===== src/rtl/tx_phase_decoder_if.sv =====
// Phase-code bus between the pulse-sequence registers and the TX phase decoder.
// Lane i occupies bits [5i+4:5i] of phase_decimal and bits [2i+1:2i] of phase_binary.
interface tx_phase_decoder_if #(
    parameter int unsigned N_phases = 3
);
    logic [5*N_phases-1:0] phase_decimal;
    logic [2*N_phases-1:0] phase_binary;
    logic [N_phases-1:0]   phase_error;

    modport master (
        output phase_decimal,
        input  phase_binary,
        input  phase_error
    );

    modport slave (
        input  phase_decimal,
        output phase_binary,
        output phase_error
    );
endinterface


===== src/rtl/tx_phase_decoder.sv =====
// Decodes per-lane "tens of degrees" phase codes (0/9/18/27) into registered 2-bit
// quadrature selects, flagging any other code as an error on that lane only.
module tx_phase_decoder #(
    parameter int unsigned N_phases = 3
) (
    input  logic                clk,
    input  logic                rst_n,
    tx_phase_decoder_if.slave   bus
);

    logic [2*N_phases-1:0] phase_binary_d, phase_binary_q;
    logic [N_phases-1:0]   phase_error_d, phase_error_q;

    for (genvar i = 0; i < N_phases; i++) begin : g_lane
        logic [4:0] code;
        logic [1:0] lane_bin;
        logic       lane_err;

        assign code = bus.phase_decimal[5*i +: 5];

        // Exact matches only; near values such as 10 are errors, not rounded.
        always_comb begin
            lane_bin = 2'b00;
            lane_err = 1'b0;
            unique case (code)
                5'd0:    lane_bin = 2'b00;
                5'd9:    lane_bin = 2'b01;
                5'd18:   lane_bin = 2'b10;
                5'd27:   lane_bin = 2'b11;
                default: lane_err = 1'b1;
            endcase
        end

        assign phase_binary_d[2*i +: 2] = lane_bin;
        assign phase_error_d[i]         = lane_err;
    end

    always_ff @(posedge clk) begin
        if (!rst_n) begin
            phase_binary_q <= '0;
            phase_error_q  <= '0;
        end else begin
            phase_binary_q <= phase_binary_d;
            phase_error_q  <= phase_error_d;
        end
    end

    assign bus.phase_binary = phase_binary_q;
    assign bus.phase_error  = phase_error_q;

endmodule


===== src/flat_wrapper.sv =====
// flat-port wrapper written by rule: the top's interface ports become plain ports
module tx_phase_decoder_flat 
#(
    parameter int unsigned N_phases = 3
)
  (clk, rst_n, bus_phase_decimal, bus_phase_binary, bus_phase_error);
  tx_phase_decoder_if #(.N_phases(N_phases)) bus_i ();
  input  logic clk;
  input  logic rst_n;
  input wire logic [$bits(bus_i.phase_decimal)-1:0] bus_phase_decimal;
  output wire logic [$bits(bus_i.phase_binary)-1:0] bus_phase_binary;
  output wire logic [$bits(bus_i.phase_error)-1:0] bus_phase_error;
  assign bus_i.phase_decimal = bus_phase_decimal;
  assign bus_phase_binary = bus_i.phase_binary;
  assign bus_phase_error = bus_i.phase_error;
  tx_phase_decoder #(.N_phases(N_phases)) u_core (.clk(clk), .rst_n(rst_n), .bus(bus_i));
endmodule

===== config.mk =====
export PLATFORM = asap7
export DESIGN_NAME = tx_phase_decoder_flat
export DESIGN_NICKNAME = d
export VERILOG_FILES = /design/src/rtl/tx_phase_decoder_if.sv /design/src/rtl/tx_phase_decoder.sv /design/src/flat_wrapper.sv
export SDC_FILE = /design/constraint.sdc
export NUM_CORES = 1
export LEC_CHECK = 0
export BUFFER_PORTS_ARGS = -buffer_cell BUFx4_ASAP7_75t_R
export CAP_MARGIN = 20
export CELL_PAD_IN_SITES_DETAIL_PLACEMENT = 1
export CELL_PAD_IN_SITES_GLOBAL_PLACEMENT = 2
export CORE_MARGIN = 0.5
export CORE_UTILIZATION = 24
export CORNER = TC
export DETAILED_ROUTE_END_ITERATION = 10
export GPL_ROUTABILITY_DRIVEN = 0
export PLACE_DENSITY = 0.69
export SLEW_MARGIN = 30
export SYNTH_ARGS = -nofsm -noshare
export SYNTH_HDL_FRONTEND = slang
export SYNTH_SLANG_ARGS = --single-unit

===== constraint.sdc =====
# times in ps, capacitances in fF
create_clock -name clk -period 90 [get_ports clk]
set_input_delay 18 -clock clk [delete_from_list [all_inputs] [get_ports clk]]
set_output_delay 18 -clock clk [all_outputs]
set_load 2 [all_outputs]

===== asap7_excerpts/config.mk =====
# Some lines of asap7/config.mk
# The design's config.mk overrides what is set with ?=.
export DONT_USE_CELLS          = *x1p*_ASAP7* *xp*_ASAP7*
export DONT_USE_CELLS          += SDF* ICG*
export IO_PLACER_H             ?= M4
export IO_PLACER_V             ?= M5
export MIN_ROUTING_LAYER       ?= M2
export MIN_CLK_ROUTING_LAYER   ?= M4
export MAX_ROUTING_LAYER       ?= M7

===== asap7_excerpts/tech.lef =====
# Some lines of asap7/lef/asap7_tech_1x_201209.lef
LAYER M2
  TYPE ROUTING ;
  DIRECTION HORIZONTAL ;
  WIDTH 0.018 ;
  PITCH 0.045 0.036 ;
END M2
LAYER M3
  TYPE ROUTING ;
  DIRECTION VERTICAL ;
  PITCH 0.036 ;
  WIDTH 0.018 ;
END M3
LAYER M4
  TYPE ROUTING ;
  DIRECTION HORIZONTAL ;
  PITCH 0.048 ;
  WIDTH 0.024 ;
END M4
LAYER M5
  TYPE ROUTING ;
  DIRECTION VERTICAL ;
  PITCH 0.048 ;
  WIDTH 0.024 ;
END M5
LAYER M6
  TYPE ROUTING ;
  DIRECTION HORIZONTAL ;
  PITCH 0.064 ;
  WIDTH 0.032 ;
END M6
LAYER M7
  TYPE ROUTING ;
  DIRECTION VERTICAL ;
  PITCH 0.064 ;
  WIDTH 0.032 ;
  TYPE ROUTING ;
  DIRECTION VERTICAL ;
END M7
# Some lines of asap7/lef/asap7sc7p5t_28_R_1x_220121a.lef
SITE asap7sc7p5t
  CLASS CORE ;
  SIZE 0.054 BY 0.270 ;
END asap7sc7p5t

===== asap7_excerpts/setRC.tcl =====
# Some lines of asap7/setRC.tcl
# kohm/um and fF/um, for estimates until the routed wires are extracted.
set_layer_rc -layer M2 -resistance 4.62311E-02 -capacitance 1.84542E-01
set_layer_rc -layer M3 -resistance 3.63251E-02 -capacitance 1.53955E-01
set_layer_rc -layer M4 -resistance 2.03083E-02 -capacitance 1.89434E-01
set_layer_rc -layer M5 -resistance 1.93005E-02 -capacitance 1.71593E-01
set_layer_rc -layer M6 -resistance 1.18619E-02 -capacitance 1.76146E-01
set_layer_rc -layer M7 -resistance 1.25311E-02 -capacitance 1.47030E-01
set_wire_rc -signal -resistance 3.23151E-02 -capacitance 1.73323E-01
set_wire_rc -clock -resistance 5.13971E-02 -capacitance 1.44549E-01

===== asap7_excerpts/cells.lib =====
/* Parts of the Liberty data used for synthesis and timing (excerpt, values as in the source). It
   holds, for a selection of cell families, the type with the most instances after synthesis of the
   first run. Some cells of the worst setup path after layout of the first run are included. Some of
   that path's arcs have their delay table, with only the index points near the path's slews and
   loads. Units and nominal conditions, the same in each file, are given once. Everything else is
   left out. */
/* asap7/lib/NLDM/asap7sc7p5t_INVBUF_RVT_TT_nldm_220122.lib.gz */
library (asap7sc7p5t_INVBUF_RVT_TT_nldm_211120) {
  delay_model : table_lookup;
  capacitive_load_unit (1,ff);
  leakage_power_unit : "1pW";
  time_unit : "1ps";
  voltage_unit : "1V";
  nom_temperature : 25;
  nom_voltage : 0.7;
  operating_conditions (PVT_0P7V_25C) {
    process : 1;
    temperature : 25;
    voltage : 0.7;
  }
  lu_table_template (delay_template_7x7_x1) {
    variable_1 : input_net_transition;
    variable_2 : total_output_net_capacitance;
  }
  cell (BUFx4f_ASAP7_75t_R) {
    area : 0.11664;
    pin (Y) {
      direction : output;
      function : "A";
      timing () {
        related_pin : "A";
        timing_sense : positive_unate;
        timing_type : combinational;
        cell_fall (delay_template_7x7_x1) {
          index_1 ("10, 20, 40");
          index_2 ("2.88, 5.76");
          values ( \
            "19.3682, 22.2991", \
            "22.941, 25.9408", \
            "29.1482, 32.2832" \
          );
        }
      }
    }
    pin (A) {
      direction : input;
      capacitance : 1.00419;
    }
  }
  cell (INVx1_ASAP7_75t_R) {
    area : 0.04374;
    leakage_power () {
      value : 51.1588;
    }
    pin (Y) {
      direction : output;
      function : "!A";
      timing () {
        related_pin : "A";
        timing_sense : negative_unate;
        timing_type : combinational;
        cell_fall (delay_template_7x7_x1) {
          index_1 ("10, 20");
          index_2 ("0.72, 1.44");
          values ( \
            "7.71302, 10.1596", \
            "10.1061, 13.3743" \
          );
        }
      }
    }
    pin (A) {
      direction : input;
      capacitance : 0.619928;
    }
  }
}
/* asap7/lib/NLDM/asap7sc7p5t_SEQ_RVT_TT_nldm_220123.lib */
library (asap7sc7p5t_SEQ_RVT_TT_nldm_220123) {
  lu_table_template (delay_template_7x7) {
    variable_1 : input_net_transition;
    variable_2 : total_output_net_capacitance;
  }
  cell (DFFHQNx1_ASAP7_75t_R) {
    area : 0.2916;
    leakage_power () {
      value : 229.737;
    }
    pin (QN) {
      direction : output;
      function : "IQN";
      timing () {
        related_pin : "CLK";
        timing_sense : non_unate;
        timing_type : rising_edge;
        cell_rise (delay_template_7x7) {
          index_1 ("5, 10, 20");
          index_2 ("0.72, 1.44");
          values ( \
            "46.8856, 51.7585", \
            "48.6113, 53.4897", \
            "51.8696, 56.7494" \
          );
        }
      }
    }
    pin (CLK) {
      direction : input;
      capacitance : 0.474736;
    }
    pin (D) {
      direction : input;
      capacitance : 0.558822;
    }
    ff (IQN,IQNN) {
      clocked_on : "CLK";
      next_state : "!D";
    }
  }
}
/* asap7/lib/NLDM/asap7sc7p5t_SIMPLE_RVT_TT_nldm_211120.lib.gz */
library (asap7sc7p5t_SIMPLE_RVT_TT_nldm_211120) {
  cell (XNOR2x1_ASAP7_75t_R) {
    area : 0.17496;
    leakage_power () {
      value : 232.348;
    }
    pin (Y) {
      direction : output;
      function : "(A * B) + (!A * !B)";
    }
    pin (A) {
      direction : input;
      capacitance : 1.51956;
    }
    pin (B) {
      direction : input;
      capacitance : 1.51635;
    }
  }
}

* Word level (Yosys, flattened, before mapping)
Index checks and enable logic that the tools add are counted.
Storage, ports and cells: flip-flop bits (word level) 9, bits of input ports 17, output and inout port bits 9, logic and storage cells 23
Cells by class: eq/ne operators 9, mux-type cells 6, reductions and logical operators 6
Operator list (number):
- 5-bit == test, second input constant | 6
- 2-bit case mux with 3 select lines | 3
- 5-bit by 4-bit == test with 1-bit output, second input constant | 3
- 5-bit logical NOT | 3
- 4-bit OR reduction | 3
- 1-bit 2-to-1 mux | 3

* Depth between registers and ports, before layout
Gate-level depths: netlist of the first run.
depth after elaboration 3, mapped depth 2, mapped depth without buffers 2

* Least setup slack after synthesis of the first run
No wires, ideal clock.
path kind input to register, start point input port bus_phase_decimal[4], end point register u_core.phase_binary_q[0], in the netlist u_core.bus.phase_binary[0], setup time 20.9 ps, arrival 76.2 ps, data required time 69.1 ps, slack -7.1 ps, stages on the path 2, path buffers 0, path through XNOR2x1 > AND5x1
On the way: longest elaborated chain between the ends 2, elaborated cells between the ends (all ways) 4, those cells by class 3 x eq/ne; 1 x mux
RTL lines:
- from (decl) | line flat_wrapper.sv:10 | input wire logic [$bits(bus_i.phase_decimal)-1:0] bus_phase_decimal;
- 5-bit == test / 5-bit by 4-bit == test with 1-bit output (equally long branches) | line tx_phase_decoder.sv:25 | unique case (code)
- 2-bit case mux with 3 select lines * | line tx_phase_decoder.sv:25
- to (signal assigned) | line tx_phase_decoder.sv:43 | phase_binary_q <= phase_binary_d;
- to (decl) | line tx_phase_decoder.sv:11 | logic [2*N_phases-1:0] phase_binary_d, phase_binary_q;
Every way passes the cells marked *; elsewhere a longest branch is shown, timed or not. A chain may end at the register's enable or synchronous reset.

* Worst setup path after layout of the first run
start point register u_core.phase_binary_q[0], in the netlist u_core.bus.phase_binary[0], end point output port bus_phase_binary[0]
RTL lines:
- to (decl) | line flat_wrapper.sv:11 | output wire logic [$bits(bus_i.phase_binary)-1:0] bus_phase_binary;
No word-level cell between the ends.

* The excerpt's cells in the synthesized netlist of the first run
Cells by type:
- INVx1 | number 12, area of all instances 0.525 µm²
- DFFHQNx1 | number 9, area of all instances 2.624 µm²
- XNOR2x1 | number 6, area of all instances 1.050 µm²
- types not in the excerpt (3) | number 15, area of all instances 2.318 µm²
- all cells | number 42, area of all instances 6.517 µm²

* Worst setup path after layout of the first run, arc by arc
With extracted wires. A load is pins plus wire; the timer also models wire resistance, so a delay can differ from the table's value at that load.
Start of the path: path kind register to output, clock arrival at the launching flip-flop 37.1 ps
Arc by arc:
- DFFHQNx1 | arc CLK->QN, transitions rise->rise, input wire delay 0.0 ps, input transition 16.1 ps, load 0.70 fF, arc delay 50.4 ps, output arrival 87.5 ps
- INVx1 | arc A->Y, transitions rise->fall, input wire delay 0.1 ps, input transition 17.3 ps, load 1.05 fF, arc delay 10.8 ps, output arrival 98.4 ps
- BUFx4f | arc A->Y, transitions fall->fall, input wire delay 0.1 ps, input transition 11.6 ps, load 2.13 fF, arc delay 19.1 ps, output arrival 117.7 ps
At the end point: arrival 117.8 ps, data required time 72.0 ps, slack -45.8 ps

==> qor_table.md, run 1 <==
| Parameter | Reported | Unit |
|---|---|---|
| Detailed Place HPWL | 90.9 | um |
| Post-synthesis sequential element count | 9 | - |
| Site Rows | 19 | - |
| Fraction of registers with async set or reset after synthesis | 0 | % |
| Gate power share | 26.6 | % |
| Critical Path Max Stage Delay | 50 | ps |
| Violated checks | setup timing | - |
| Library cell used as clock root buffer | BUFx2_ASAP7_75t_R | - |
| Cell accounting for the most synthesized area | DFFHQNx1_ASAP7_75t_R | - |
| PortBufs | 25 | - |
| Number of buffers inserted to repair setup after CTS | 0 | - |
| Number of antenna-violating nets in the routed design | 0 | - |
| Final design area excluding fillers | 10.9 | um2 |
| Clock sinks | 9 | - |
| Detailed-route DRC error count | 0 | - |
| Achievable frequency | 7.36 | GHz |
| Count of non-filler cells in the finished layout | 112 | - |
| Starting density of the core | 24.8 | % |
| Synth-to-Final Area Change | 66.7 | % |
| Share of layout cells above drive strength 1 | 55.4 | % |
| Number of buffers added by the clock tree synthesis step | 3 | - |
| Net Sw Frac | 23.1 | % |
| WL per Instance | 0.857 | um |
| Worst IR Drop VDD | 0.00858 | V |
| Worst path bufs/invs | 2 | - |
| Core region area | 26.3 | um2 |
| Worst Tran Pin Value | 20.2 | ps |
| # IOs | 26 | - |
| Worst setup EP type | output port | - |
| Final hold violations | 0 | - |
| Cell breakdown of the critical path | INVx1, BUFx4f | - |
| Cell with the most instances after synthesis | INVx1_ASAP7_75t_R | - |
| Synth Instances | 42 | - |
| Syn Nets | 59 | - |
| Total power of the final layout | 0.280 | mW |
| CTS Buffer Depth | 2 | - |
| Placed insts | 108 | - |
| Cell types with the largest area share after synthesis | DFFHQNx1_ASAP7_75t_R (40%), XNOR2x1_ASAP7_75t_R (16%), XOR2x2_ASAP7_75t_R (15%), AND5x1_ASAP7_75t_R (11%), OA31x2_ASAP7_75t_R (10%) | - |
| Max-capacitance violation count | 0 | - |
| Overall die area | 38.6 | um2 |
| Via count of the first global-routing pass | 438 | - |
| Wire length after detailed routing | 96 | um |
| Layout fillers | 166 | - |
| Clock power share | 28.9 | % |
| Share of the clock period used by the worst path | 151 | % |
| Launching element type of the critical path | register | - |
| Power per cell area | 25800 | nW/um2 |
| Detailed-route via count | 453 | - |
| TritonRoute pass-1 iters | 2 | - |
| Top post-synthesis cells by count | INVx1_ASAP7_75t_R (12), DFFHQNx1_ASAP7_75t_R (9), AND5x1_ASAP7_75t_R (6), XNOR2x1_ASAP7_75t_R (6), XOR2x2_ASAP7_75t_R (6) | - |
| Setup repair after global routing missed its margin | true | - |
| Run status | finished, violations left | - |
| Area occupied by multi-input gates | 3.37 | um2 |
| Critical-path cell with the highest stage delay | DFFHQNx1_ASAP7_75t_R | - |
| GRT overflow | 0 | - |
| All-layer global routing usage | 3.29 | % |
| Worst slew margin relative to its limit | 93.7 | % |
| Average cell area after synthesis | 0.155 | um2 |
| Int Power | 0.215 | mW |
| Vias per Instance | 4.04 | - |
| Clock tree from TritonCTS | done | - |
| Area share of the largest cell type after synthesis | 40.3 | % |
| Die Ht | 6.21 | um |
| Highest net fanout along the worst path | 1 | - |
| Max Slew Vio Count | 0 | - |
| Post-synthesis sequential area ratio | 40.3 | % |
| Post-layout min period | 136 | ps |
| Setup slack after layout | -45.8 | ps |
| Worst endpoint data arrival time | 118 | ps |
| Distinct cell type count of the synthesized netlist | 6 | - |
| Reg area | 2.62 | um2 |
| Post-place instance area | 10.4 | um2 |
| Final Hold Slack | 13.6 | ps |
| First-pass GRT wire length | 147 | um |
| Net switching power figure | 0.0647 | mW |
| Synth warn | 1 | - |
| Clock H-tree levels | 1 | - |
| Leading register cell type out of synthesis | DFFHQNx1_ASAP7_75t_R | - |
| Required time at the endpoint of the critical path | 72 | ps |
| Cell Area, Synth | 6.52 | um2 |
| Class of the most critical setup path | reg -> out | - |
| Largest net degree at the start of global routing | 10 | - |
| Worst hold-check path type | in -> reg | - |
| Clock slew at reported path FFs | 16 | ps |
| Total Nets Final | 92 | - |
| Initial DRC count | 2 | - |
| # diodes | 0 | - |
| Flop pwr share | 44.5 | % |
| Post-CTS Hold Fix Bufs | 0 | - |
| Final setup violation count | 9 | - |
| Overall die width | 6.21 | um |
| Delay-heaviest family, CP | flip-flops | - |
| Leakage power summed over all cells | 8.99 | nW |
## timing repair
action,in CTS,in global routing
endpoints found under the setup margin,9,9
resized for setup,9,0
gates cloned,0,0
## cell type report
class	count	share of cell area (%)
multi-input cells	21	31.0
repair buffers	28	27.1
flip-flops and latches	9	24.2
well taps	38	10.2
inverters	12	4.83
clock buffers	4	2.68
## per-layer routing
metal	wire length, um	share of wire [%]	track usage [%]
M6	0	0	0
M4	15	16	2.23
M7	0	0	0
M2	33	34	5.50
M5	9	9.4	2.77
M3	38	40	5.95
## flip-flops by register name (all words and copies together), names as in the netlist
signal	cells
u_core.bus.phase_error	3
u_core.bus.phase_binary	6
## power groups by stage
stage	clock, mW	combinational (mW)	sequential, mW
after floorplan	0	0.0326	0.128
after global placement	0	0.0733	0.128
after detailed placement	0	0.0737	0.128
after CTS	0.0822	0.0750	0.125
after global routing	0.0849	0.0775	0.125
final	0.0811	0.0744	0.125
## path summary, 6_finish.rpt
path	from	to	slack (ps)	depth (start not counted)
setup / recovery	u_core.bus.phase_binary[0]	bus_phase_binary[0]	-46	2
hold / removal	bus_phase_decimal[13]	u_core.bus.phase_binary[4]	14	2
## per-stage QoR
step | worst slack (ps) | util, % | TNS (ps)
after global routing | -50.0 | 41.3 | -438
after floorplan | -3.77 | - | -21.6
after CTS | -47.0 | 41.3 | -415
after global placement | -32.8 | 39.7 | -353
after detailed placement | -33.1 | 39.7 | -360
final | -45.8 | 41.3 | -408
## cell families (layout without fill, tap and decap cells)
| logic type | Yosys count | count (layout) | synth area share, % |
|---|---|---|---|
| xor+xnor | 12 | 12 | 30.9 |
| buf+inv | 12 | 44 | 8.05 |
| flops | 9 | 9 | 40.3 |
| simple gates | 6 | 6 | 10.7 |
| compound gates | 3 | 3 | 10.1 |
## cells in the final DEF (no fill, tap or decap)
| master | synthesis | routed |
|---|---|---|
| AND5x1_ASAP7_75t_R | 6 | 6 |
| BUFx3_ASAP7_75t_R | 0 | 3 |
| BUFx2_ASAP7_75t_R | 0 | 4 |
| BUFx4f_ASAP7_75t_R | 0 | 9 |
| OA31x2_ASAP7_75t_R | 3 | 3 |
| BUFx4_ASAP7_75t_R | 0 | 16 |
| DFFHQNx1_ASAP7_75t_R | 9 | 9 |
| XNOR2x1_ASAP7_75t_R | 6 | 6 |
| INVx1_ASAP7_75t_R | 12 | 12 |
| XOR2x2_ASAP7_75t_R | 6 | 6 |
Power figures use the tool's default switching activity.
==> run 2: changes to the inputs <==
--- a/config.mk
+++ b/config.mk
@@ -5,6 +5,7 @@
 export SDC_FILE = /design/constraint.sdc
 export NUM_CORES = 1
 export LEC_CHECK = 0
+export ABC_AREA = 1
 export BUFFER_PORTS_ARGS = -buffer_cell BUFx4_ASAP7_75t_R
 export CAP_MARGIN = 20
 export CELL_PAD_IN_SITES_DETAIL_PLACEMENT = 1
==> qor_table.md, run 2 <==
| Parameter | Reported | Unit |
|---|---|---|
| Average cell area after synthesis | 0.136 | um2 |
| Area occupied by multi-input gates | 3.99 | um2 |
| Initial DRC count | 4 | - |
| Cell accounting for the most synthesized area | DFFHQNx1_ASAP7_75t_R | - |
| Total power of the final layout | 0.279 | mW |
| Core region area | 27.4 | um2 |
| Number of flip-flops in the largest register | 6 | - |
| Detailed-route DRC error count | 0 | - |
| Worst setup EP type | output port | - |
| # IOs | 26 | - |
| Worst slew margin relative to its limit | 79.6 | % |
| Synth Instances | 52 | - |
| Worst Tran Pin Value | 65.3 | ps |
| M2 Wirelength | 39 | um |
| Final setup violation count | 9 | - |
| Overall die width | 6.42 | um |
| Max Slew Vio Count | 0 | - |
| Leakage power summed over all cells | 9.63 | nW |
| Site Rows | 19 | - |
| CTS Buffer Depth | 2 | - |
| Wire length after detailed routing | 97 | um |
| Library cell used as clock root buffer | BUFx2_ASAP7_75t_R | - |
| Overall die area | 41.2 | um2 |
| Detailed Place HPWL | 97.9 | um |
| Synth-to-Final Area Change | 59.1 | % |
| Post-synthesis sequential element count | 9 | - |
| Total Nets Final | 100 | - |
| Critical-path cell with the highest stage delay | DFFHQNx1_ASAP7_75t_R | - |
| Final design area excluding fillers | 11.2 | um2 |
| Syn Nets | 69 | - |
| Leading cell types in the layout, fill and taps excluded | BUFx4_ASAP7_75t_R (16), INVx1_ASAP7_75t_R (10), BUFx4f_ASAP7_75t_R (9), DFFHQNx1_ASAP7_75t_R (9), AOI21x1_ASAP7_75t_R (6) | - |
| Distinct cell type count of the synthesized netlist | 14 | - |
| Required time at the endpoint of the critical path | 72 | ps |
| TritonRoute pass-1 iters | 2 | - |
| Detailed-route via count | 463 | - |
| Worst IR Drop VDD | 0.00869 | V |
| Timing startpoint of the critical path | u_core.bus.phase_binary[1] | - |
| Setup repair after global routing missed its margin | true | - |
| First-pass GRT wire length | 185 | um |
| Number of antenna-violating nets in the routed design | 0 | - |
| Launching element type of the critical path | register | - |
| # diodes | 0 | - |
| Area share of the largest cell type after synthesis | 37.2 | % |
| Total M4 wirelength after detailed routing | 8 | um |
| Number of buffers added by the clock tree synthesis step | 3 | - |
| Reg area | 2.62 | um2 |
| Final hold violations | 0 | - |
| Violated checks | setup timing | - |
| Top post-synthesis cells by count | INVx1_ASAP7_75t_R (10), DFFHQNx1_ASAP7_75t_R (9), AOI21x1_ASAP7_75t_R (6) | - |
| Power per cell area | 24800 | nW/um2 |
| Achievable frequency | 7.35 | GHz |
| Share of layout cells above drive strength 1 | 57.3 | % |
| Critical Path Max Stage Delay | 50 | ps |
| Cell types with the largest area share after synthesis | DFFHQNx1_ASAP7_75t_R (37%), AOI21x1_ASAP7_75t_R (9.9%), NOR3x1_ASAP7_75t_R (6.8%), XNOR2x2_ASAP7_75t_R (6.8%), INVx1_ASAP7_75t_R (6.2%) | - |
| Post-place instance area | 10.8 | um2 |
| Clock slew at reported path FFs | 17 | ps |
| Vias per Instance | 3.86 | - |
| Synth warn | 1 | - |
| Cell Area, Synth | 7.06 | um2 |
| PortBufs | 25 | - |
| Highest net fanout along the worst path | 1 | - |
| Clock H-tree levels | 1 | - |
| Class of the most critical setup path | reg -> out | - |
| All-layer global routing usage | 3.41 | % |
| Clock tree from TritonCTS | done | - |
| WL per Instance | 0.808 | um |
| Die Ht | 6.42 | um |
| Number of buffers inserted to repair setup after CTS | 0 | - |
| Largest net degree at the start of global routing | 7 | - |
| Run status | finished, violations left | - |
| Clock sinks | 9 | - |
| Most frequent standard cell in the layout excluding fill and tap cells | BUFx4_ASAP7_75t_R | - |
| M3 wire length | 40 | um |
| Setup slack after layout | -46.1 | ps |
| Layout fillers | 184 | - |
| Leading register cell type out of synthesis | DFFHQNx1_ASAP7_75t_R | - |
| Post-synthesis sequential area ratio | 37.2 | % |
| Cell breakdown of the critical path | INVx1, BUFx4f | - |
| Post-CTS Hold Fix Bufs | 0 | - |
| Cell with the most instances after synthesis | INVx1_ASAP7_75t_R | - |
| Post-layout min period | 136 | ps |
| Max-capacitance violation count | 0 | - |
| Share of the clock period used by the worst path | 151 | % |
| GRT overflow | 0 | - |
| Worst hold-check path type | in -> reg | - |
| Startpoint of the lowest-slack hold path | bus_phase_decimal[7] | - |
| Via count of the first global-routing pass | 523 | - |
| Worst endpoint data arrival time | 118 | ps |
| Fraction of registers with async set or reset after synthesis | 0 | % |
| Starting density of the core | 25.7 | % |
-- run 2: cells by family (layout without fill, tap and decap cells) --
group | after synthesis | count (layout) | synth area share [%]
simple gates | 21 | 21 | 34.9
compound gates | 9 | 9 | 14.9
buf+inv | 10 | 40 | 6.20
xor+xnor | 3 | 3 | 6.82
flops | 9 | 9 | 37.2
-- run 2: metrics by stage --
step / TNS, ps / instances / hold slack (ps) / util, % / setup slack, ps
2_1_floorplan: -7.33 / 52 / 21.2 / - / -3.48
3_3_place_gp: -286 / 116 / 54.8 / 39.4 / -30.0
3_5_place_dp: -286 / 116 / 54.6 / 39.4 / -31.1
4_1_cts: -414 / 120 / 12.4 / 40.9 / -47.0
5_1_grt: -448 / 120 / 12.1 / 40.9 / -51.8
6_report: -409 / 120 / 12.5 / 40.9 / -46.1
-- run 2: final timing paths --
check,end,slack [ps],depth (start not counted)
worst min-delay path,u_core.bus.phase_error[1],12,3
worst max-delay path,bus_phase_binary[1],-46,2
-- run 2: final cells by class --
class	instances	area share (%)
clock buffers	4	2.60
inverters	10	3.90
multi-input cells	33	35.6
flip-flops and latches	9	23.4
well taps	38	9.87
repair buffers	26	24.7
-- run 2: power breakdown --
group / leakage [nW] / switching, mW / internal [mW]
logic: 7.34 / 0.0334 / 0.0399
registers: 2.01 / 0.00112 / 0.123
clock network: 0.273 / 0.0368 / 0.0448
total: 9.63 / 0.0712 / 0.208
-- run 2: critical path: cells and delay by family, from the launching register on --
kind	cells	cell delay, ps
buffers and inverters	2	30
flip-flops	1	50
-- run 2: timing repair --
action / CTS / global route
pin swaps: 0 / 0
gates resized for setup: 9 / 0
setup endpoints to repair: 9 / 9
-- run 2: per-layer routing --
layer	GRT usage, %	share of wire, %	vias up
M6	0	0	0
M7	0	0	-
M1	-	-	221
M3	6.12	41	33
M2	7.18	40	192
M4	1.21	8.2	17
M5	2.39	8.2	0
==> run 3: changes to the inputs <==
--- a/config.mk
+++ b/config.mk
@@ -11,11 +11,11 @@
 export CELL_PAD_IN_SITES_DETAIL_PLACEMENT = 1
 export CELL_PAD_IN_SITES_GLOBAL_PLACEMENT = 2
 export CORE_MARGIN = 0.5
-export CORE_UTILIZATION = 24
+export CORE_UTILIZATION = 27
 export CORNER = TC
 export DETAILED_ROUTE_END_ITERATION = 10
 export GPL_ROUTABILITY_DRIVEN = 0
-export PLACE_DENSITY = 0.69
+export PLACE_DENSITY = 0.73
 export SLEW_MARGIN = 30
 export SYNTH_ARGS = -nofsm -noshare
 export SYNTH_HDL_FRONTEND = slang
==> constraint.sdc (replaced) <==
# times in ps, capacitances in fF
create_clock -name clk -period 130 [get_ports clk]
set_input_delay 26 -clock clk [delete_from_list [all_inputs] [get_ports clk]]
set_output_delay 26 -clock clk [all_outputs]
set_load 2 [all_outputs]
==> qor_table.md, run 3 (same netlist as run 2, synthesis figures left out) <==
| Parameter | Reported | Unit |
|---|---|---|
| Detailed-route via count | 469 | - |
| Final sum of negative setup slack | -128 | ps |
| Number of buffers inserted to repair setup after CTS | 0 | - |
| Detailed Place HPWL | 94.7 | um |
| Die Ht | 6.11 | um |
| Worst endpoint data arrival time | 119 | ps |
| Class of the most critical setup path | reg -> out | - |
| Overall die area | 37.4 | um2 |
| Worst setup EP type | output port | - |
| Worst Tran Pin Value | 65.0 | ps |
| Total power of the final layout | 0.193 | mW |
| Critical Path Max Stage Delay | 51 | ps |
| WL per Instance | 0.812 | um |
| Worst IR Drop VDD | 0.00593 | V |
| Via count of the first global-routing pass | 542 | - |
| Post-CTS Hold Fix Bufs | 0 | - |
| Wire length after detailed routing | 95 | um |
| Fraction of M3 tracks used by global routing | 7.22 | % |
| Run status | finished, violations left | - |
| Number of antenna-violating nets in the routed design | 0 | - |
| Layout fillers | 172 | - |
| GRT overflow | 0 | - |
| Power per cell area | 17400 | nW/um2 |
| Vias per Instance | 4.01 | - |
| CTS Buffer Depth | 2 | - |
| Number of instances resized during post-cts repair | 9 | - |
| Post-place instance area | 10.7 | um2 |
| Setup repair after global routing missed its margin | true | - |
| Max-capacitance violation count | 0 | - |
| GR peak layer | M2 | - |
| Worst hold-check path type | in -> reg | - |
| Site Rows | 18 | - |
| Post-layout min period | 145 | ps |
| Library cell used as clock root buffer | BUFx2_ASAP7_75t_R | - |
| Detailed-route DRC error count | 0 | - |
| Final design area excluding fillers | 11.1 | um2 |
| # diodes | 0 | - |
| M4 routing resource usage after global routing | 0.829 | % |
| Clock sinks | 9 | - |
| Clock H-tree levels | 1 | - |
| Leakage power summed over all cells | 9.52 | nW |
| Clock tree from TritonCTS | done | - |
| Placed insts | 113 | - |
| Overall die width | 6.11 | um |
| Achievable frequency | 6.89 | GHz |
| Worst slew margin relative to its limit | 79.7 | % |
| TritonRoute pass-1 iters | 1 | - |
| Share of layout cells above drive strength 1 | 56.8 | % |
| All-layer global routing usage | 4.01 | % |
| Starting density of the core | 28.9 | % |
| PortBufs | 25 | - |
| Final setup violation count | 9 | - |
| Total Nets Final | 99 | - |
| M2 track demand over resource | 7.63 | % |
| Number of buffers added by the clock tree synthesis step | 3 | - |
| # IOs | 26 | - |
| Clock slew at reported path FFs | 16 | ps |
| Number of flip-flops in the largest register | 6 | - |
| First-pass GRT wire length | 179 | um |
| Violated checks | setup timing | - |
| Required time at the endpoint of the critical path | 104 | ps |
| Final hold violations | 0 | - |
| Most frequent standard cell in the layout excluding fill and tap cells | BUFx4_ASAP7_75t_R | - |
| Max Slew Vio Count | 0 | - |
| Synth-to-Final Area Change | 57.0 | % |
| Critical-path cell with the highest stage delay | DFFHQNx1_ASAP7_75t_R | - |
| Count of non-filler cells in the finished layout | 117 | - |
| Core region area | 24.4 | um2 |
| Initial DRC count | 0 | - |
| Share of the clock period used by the worst path | 112 | % |
| Launching element type of the critical path | register | - |
| Leading cell types in the layout, fill and taps excluded | BUFx4_ASAP7_75t_R (16), INVx1_ASAP7_75t_R (10), BUFx4f_ASAP7_75t_R (9), DFFHQNx1_ASAP7_75t_R (9), AOI21x1_ASAP7_75t_R (6) | - |
| Highest net fanout along the worst path | 1 | - |
| Setup slack after layout | -15.1 | ps |
| Largest net degree at the start of global routing | 7 | - |
| Cell breakdown of the critical path | INVx1, BUFx4f | - |
## run 3: cell types whose count changed in the layout (fill, tap and decap cells not counted)
cell               before  now
BUFx3_ASAP7_75t_R       1    0
## run 3: worst max-delay path: cells and delay by family (launching register included)
| family | cells | cell delay, ps |
|---|---|---|
| flops | 1 | 51 |
| buf+inv | 2 | 30 |
## run 3: path summary, 6_finish.rpt
check                                  from                         end  cells after the start
setup / recovery  u_core.bus.phase_error[1]          bus_phase_error[1]                      2
hold / removal                        rst_n  u_core.bus.phase_binary[4]                      2
## run 3: area by class of cell
class	instances	area, um2	share of cell area [%]
flip-flops and latches	9	2.62	23.7
well taps	36	1.05	9.47
multi-input cells	33	3.99	36.1
clock buffers	4	0.292	2.63
repair buffers	25	2.68	24.2
inverters	10	0.437	3.95
## run 3: routing by layer
metal	share of wire, %	vias to the layer above	routed length, um
M7	0	-	0
M6	0	0	0
M5	12	0	11
M4	7.4	20	7
M3	44	32	42
M2	36	199	34
M1	-	218	-
## run 3: power by group
| part | switching, mW | leakage (nW) | total, mW | internal (mW) |
|---|---|---|---|---|
| Sequential | 0.000814 | 2.01 | 0.0858 | 0.0850 |
| Combinational | 0.0229 | 7.24 | 0.0500 | 0.0271 |
| Clock | 0.0261 | 0.273 | 0.0571 | 0.0310 |
| Total | 0.0498 | 9.52 | 0.193 | 0.143 |
## run 3: through the flow
step / hold WS, ps / util (%) / worst slack, ps
final: 15.4 / 45.4 / -15.1
after global routing: 13.6 / 45.4 / -21.2
after CTS: 15.0 / 45.4 / -17.1
after detailed placement: 58.4 / 43.7 / 1.50
after global placement: 58.6 / 43.7 / 2.35
after floorplan: 29.2 / - / 28.5
